### config.mk
export PLATFORM = asap7
export DESIGN_NAME = ethernet_rx
export DESIGN_NICKNAME = d
export VERILOG_FILES = /design/src/rtl/ethernet_rx.sv
export SDC_FILE = /design/constraint.sdc
export NUM_CORES = 1
export LEC_CHECK = 0
export ABC_AREA = 1
export BUFFER_PORTS_ARGS = -buffer_cell BUFx2_ASAP7_75t_R
export CAP_MARGIN = 25
export CELL_PAD_IN_SITES_DETAIL_PLACEMENT = 1
export CELL_PAD_IN_SITES_GLOBAL_PLACEMENT = 2
export CORE_MARGIN = 1.2
export CORE_UTILIZATION = 36
export CORNER = BC
export DETAILED_ROUTE_END_ITERATION = 7
export PLACE_DENSITY = 0.83
export SYNTH_ARGS = -nofsm -noshare
export SYNTH_HDL_FRONTEND = slang
export SYNTH_SLANG_ARGS = --single-unit
export TNS_END_PERCENT = 50
### constraint.sdc
# times in ps, capacitances in fF
create_clock -name clk -period 240 [get_ports clk]
set_input_delay 12 -clock clk [delete_from_list [all_inputs] [get_ports clk]]
set_output_delay 12 -clock clk [all_outputs]
set_load 1 [all_outputs]
### src/rtl/ethernet_rx.sv
// Ethernet receive parser: filters on destination MAC, decodes IPv4/ARP EtherType,
// and streams payload bytes one cycle after each input strobe.
module ethernet_rx #(
  parameter logic [47:0] DEVICE_MAC  = 48'h0050C2_1A2B3C,
  parameter logic [10:0] MAX_PAYLOAD = 11'd1500
) (
  input  logic        clk,
  input  logic        reset,
  input  logic        rxByteValid,
  input  logic [7:0]  rxData,
  input  logic        rxFrameStart,
  input  logic        rxFrameEnd,
  output logic        newFrame,
  output logic        frameType,
  output logic        newFrameByte,
  output logic [7:0]  frameData,
  output logic        frameEnd,
  output logic [10:0] payloadLen,
  output logic [47:0] sourceMAC,
  output logic        frameDropped
);

  typedef enum logic [2:0] {IDLE, DSTMAC, SRCMAC, ETYPE, PAYLOAD, DISCARD} state_t;

  state_t      state;
  logic [3:0]  hdr_cnt;
  logic [39:0] dst_shift;
  logic [47:0] src_stage;
  logic [7:0]  type_hi;
  logic        prev_valid;
  logic        end_pending;
  logic [47:0] dst_next;
  logic [15:0] etype;
  logic        dst_match;

  assign dst_next  = {dst_shift, rxData};
  assign etype     = {type_hi, rxData};
  assign dst_match = (dst_next == DEVICE_MAC) || (dst_next == '1);

  always_ff @(posedge clk) begin
    if (reset) begin
      state        <= IDLE;
      hdr_cnt      <= '0;
      dst_shift    <= '0;
      src_stage    <= '0;
      type_hi      <= '0;
      prev_valid   <= 1'b0;
      end_pending  <= 1'b0;
      newFrame     <= 1'b0;
      frameType    <= 1'b0;
      newFrameByte <= 1'b0;
      frameData    <= '0;
      frameEnd     <= 1'b0;
      payloadLen   <= '0;
      sourceMAC    <= '0;
      frameDropped <= 1'b0;
    end else begin
      newFrame     <= 1'b0;
      newFrameByte <= 1'b0;
      frameDropped <= 1'b0;
      // frameEnd trails the last newFrameByte by one cycle
      frameEnd     <= end_pending;
      end_pending  <= 1'b0;
      prev_valid   <= rxByteValid;

      if (rxByteValid) begin
        if (rxFrameStart) begin
          // A start always restarts parsing; it drops whatever frame was in progress.
          if (state != IDLE || rxFrameEnd) frameDropped <= 1'b1;
          dst_shift <= {32'h0, rxData};
          hdr_cnt   <= 4'd1;
          state     <= rxFrameEnd ? IDLE : DSTMAC;
        end else begin
          case (state)
            IDLE: ;
            DISCARD: if (rxFrameEnd) state <= IDLE;
            default: begin
              if (prev_valid || (state != PAYLOAD && rxFrameEnd)) begin
                // Overrun byte or runt end: reject the frame.
                frameDropped <= 1'b1;
                state        <= rxFrameEnd ? IDLE : DISCARD;
              end else if (state == DSTMAC) begin
                dst_shift <= dst_next[39:0];
                hdr_cnt   <= hdr_cnt + 4'd1;
                if (hdr_cnt == 4'd5) begin
                  if (dst_match) begin
                    state <= SRCMAC;
                  end else begin
                    frameDropped <= 1'b1;
                    state        <= DISCARD;
                  end
                end
              end else if (state == SRCMAC) begin
                src_stage <= {src_stage[39:0], rxData};
                hdr_cnt   <= hdr_cnt + 4'd1;
                if (hdr_cnt == 4'd11) state <= ETYPE;
              end else if (state == ETYPE) begin
                hdr_cnt <= hdr_cnt + 4'd1;
                if (hdr_cnt == 4'd12) begin
                  type_hi <= rxData;
                end else if (etype == 16'h0800 || etype == 16'h0806) begin
                  newFrame   <= 1'b1;
                  frameType  <= (etype == 16'h0800);
                  sourceMAC  <= src_stage;
                  payloadLen <= '0;
                  state      <= PAYLOAD;
                end else begin
                  frameDropped <= 1'b1;
                  state        <= DISCARD;
                end
              end else begin
                if (payloadLen == MAX_PAYLOAD) begin
                  frameDropped <= 1'b1;
                  state        <= rxFrameEnd ? IDLE : DISCARD;
                end else begin
                  frameData    <= rxData;
                  newFrameByte <= 1'b1;
                  payloadLen   <= payloadLen + 11'd1;
                  if (rxFrameEnd) begin
                    end_pending <= 1'b1;
                    state       <= IDLE;
                  end
                end
              end
            end
          endcase
        end
      end
    end
  end

endmodule
==> flow_metrics.py <==
metrics = {
    "final_layout": {
        "mostFrequentLayoutCell": "DFFHQNx1",
        "fin_nets": 1189,
        "n_antenna_cell": 0,
        "final_cell_mix": "DFFHQNx1, INVx1, BUFx2",
        "area_growth_pct": 14.3,
        "fin_util_pct": 41.8,
        "drive_above_1_share_pct": 32.2,
    },
    "power_and_ir_drop": {
        "p_leak_uw": 0.102,
        "power.switching_uw": 598,
        "swShare_pct": 24.7,
        "p_int_uw": 1820,
        "pwr_density_cell_nw_per_um2": 15600,
        "p_comb_share_pct": 8.3,
        "p_clk_share_pct": 43.4,
        "p_seq_share_pct": 48.2,
        "power_uw": 2420,
        "peakVddDrop_v": 0.00556,
    },
    "setup_path": {
        "timing.critical_path.fanout_max": 24,
        "worstPathArrival_ps": 286,
        "crit_path_max_incr_delay_ps": 51,
        "worstReg2RegEnd": "sourceMAC[31]$_SDFFE_PP0P_",
        "path_delay_family": "simple AND/OR/NAND/NOR gates",
        "cp_slowest_cell": "DFFHQNx2",
        "required_ps": 290,
        "end_kind": "flop",
        "path_class": "reg2reg",
        "reg2reg_slack_ps": 4,
        "path_buf_inv": 3,
        "reg2reg_from": "state[1]$_SDFFE_PP0P_",
        "worst_setup_path_start_kind": "flop",
        "r2r_cells": 9,
        "crit_chain": "BUFx3, AO21x1, NAND2x1, AND2x2, AND4x2, BUFx6f, BUFx16f, NAND3x1, AOI21x1",
    },
    "floorplanning": {
        "start_util_pct": 36.6,
        "fp.coreArea_sq_um": 372,
        "die_h_um": 21.8,
        "die_area_sq_um": 477,
        "fp.dieW_um": 21.8,
        "ios": 85,
        "rows": 71,
    },
    "routing": {
        "vias": 8737,
        "first_iter_violations": 169,
        "drcViolationCount": 0,
        "wl_per_cell_um": 1.99,
        "firstDrtPassIters": 3,
        "totalWireLength_um": 2650,
        "vias_per_cell": 6.57,
        "antenna_left": 0,
    },
    "grt": {
        "grtUsageTotal_pct": 6.89,
        "grt_max_degree": 54,
        "overflow": 0,
        "grt_pass1_wl_um": 4300,
        "grt_pass1_vias": 8570,
    },
    "place": {
        "place.gp.congestion": 0.559,
        "place_ws_ps": 3.78,
        "hpwl_um": 1870,
        "port-buffer-count": 84,
    },
    "clock_network": {
        "htreeDepth": 4,
        "cts_buffers": 17,
        "clk_pin_slew_worst_paths_ps": 13,
        "clk_latency_ps": 65,
        "cts_tree": "done",
        "cts_buffer_depth": 2,
        "cts_sinks": 177,
        "clock-root-buffer": "BUFx4",
    },
    "synth": {
        "ys_seq_elements": 177,
        "syn_avg_cell_area_sq_um": 0.129,
        "netlist_area_sq_um": 136,
        "syn_inst": 1057,
        "ys_types": 28,
        "yosys_warnings": 1,
        "synthesis.nets": 1070,
        "ys_seq_area_share_pct": 38.0,
    },
    "timing": {
        "rsz0062_at_grt": "true",
        "final-hold-violation-count": 0,
        "finalSetupViolCount": 0,
        "maxSlewHeadroom_pct": 60.0,
        "setup_ws_ps": 4.11,
        "final.min_clock_period_ps": 236,
        "finalCritPeriodShare_pct": 98.3,
        "slew_viol_final": 0,
        "clock.fmax_ghz": 4.24,
        "fin_skew_ps": 5.40,
        "whs_ps": 2.46,
        "tightest_slew_ps": 128,
    },
    "hold_path": {
        "hold_depth": 4,
        "hold_path_end": "hdr_cnt[3]$_SDFFE_PP0P_",
        "min-delay-start": "reset",
        "hold_class": "in2reg",
    },
    "run_status": {
        "status": "complete, no violations",
    },
    "flow_run": {
        "maxCapViolations": 0,
    },
}
==> metrics by stage <==
stage / setup TNS, ps / cell area [sq um] / std cells
after CTS: 0 / 154 / 1326
final: 0 / 155 / 1330
after global placement: 0 / 146 / 1255
after floorplan: 0 / 136 / 1057
after detailed placement: 0 / 146 / 1255
after global routing: -20.7 / 155 / 1330
==> repair_timing <==
item | CTS | global route
gates resized for setup | 0 | 11
hold buffers | 40 | 0
endpoints found under the setup margin | 0 | 63
setup buffers | 0 | 3
hold endpoints to repair | 49 | 0
==> per-layer routing <==
layer	vias to the layer above	wire, um	part of all wire (%)	global-route usage, %
M5	0	53	2.0	1.55
M7	-	0	0	0
M6	0	0	0	0
M1	3641	-	-	-
M4	55	121	4.6	1.81
M2	4826	1200	45	16.7
M3	215	1270	48	13.4
==> kinds of logic after synthesis <==
group                  synth area share, %
AO/OA/AOI/OAI                         26.6
XOR/XNOR                             0.944
buffers and inverters                 9.71
flip-flops                            38.0
AND/OR/NAND/NOR                       24.8
==> area by class of cell <==
cell class | instances | area [sq um]
clock buffer | 23 | 4.90
clock inverter | 8 | 0.948
fill | 2233 | 216
inverter | 166 | 7.32
multi-input combinational | 644 | 71.5
sequential | 177 | 51.7
tap | 142 | 4.14
timing repair buffer | 170 | 14.9
==> cells in the mapped netlist (all sizes together) <==
master | n | area share [%]
AND5 | 1 | 0.086
AOI21 | 123 | 11
OR4 | 4 | 0.30
OAI22 | 1 | 0.11
AOI211 | 32 | 4.1
XOR2 | 8 | 0.94
AND2 | 27 | 1.7
DFFHQN | 177 | 38
NAND2 | 119 | 8.3
AND3 | 25 | 1.6
AO21 | 17 | 1.1
OR2 | 1 | 0.064
NAND3 | 57 | 6.7
INV | 166 | 5.4
BUF | 70 | 4.3
OAI21 | 22 | 1.9
AND4 | 8 | 0.60
OA21 | 113 | 8.5
NOR3 | 2 | 0.24
NOR2 | 80 | 5.2
OA211 | 4 | 0.34
==> flip-flops by register name, indices dropped and copies added, names as in the netlist <==
register / count
sourceMAC: 48
src_stage: 48
dst_shift: 40
payloadLen: 11
frameData: 8
type_hi: 8
hdr_cnt: 4
state: 3
end_pending: 1
frameDropped: 1
frameEnd: 1
frameType: 1
newFrame: 1
newFrameByte: 1
prev_valid: 1
==> worst max-delay path by stage <==
stage	from	endpoint	slack, ps	depth (start not counted)
6_report	state[1]$_SDFFE_PP0P_	sourceMAC[31]$_SDFFE_PP0P_	4	9
2_1_floorplan	state[0]$_SDFFE_PP0P_	sourceMAC[10]$_SDFFE_PP0P_	9	10
3_5_place_dp	state[0]$_SDFFE_PP0P_	frameData[0]$_SDFFE_PP0P_	4	9
5_1_grt	state[1]$_SDFFE_PP0P_	sourceMAC[27]$_SDFFE_PP0P_	-3	8
3_3_place_gp	state[0]$_SDFFE_PP0P_	sourceMAC[14]$_SDFFE_PP0P_	8	9
4_1_cts	state[1]$_SDFFE_PP0P_	src_stage[6]$_SDFFE_PP0P_	3	10
==> worst reg2reg max path, delay by kind of cell, from the launching register on <==
family	cells	stage delay, ps
AOI/OAI and AO/OA	2	27
and+or+nand+nor	4	90
buffers and inverters	3	56
DFF	1	51
==> power by group through the flow <==
stage          sequential (uW)  combinational, uW  clock, uW
2_1_floorplan             1200                157          0
3_3_place_gp              1200                185          0
3_5_place_dp              1200                186          0
4_1_cts                   1170                200       1070
5_1_grt                   1170                212       1100
6_report                  1170                201       1050
No activity file was read; power rests on OpenSTA's default activity.
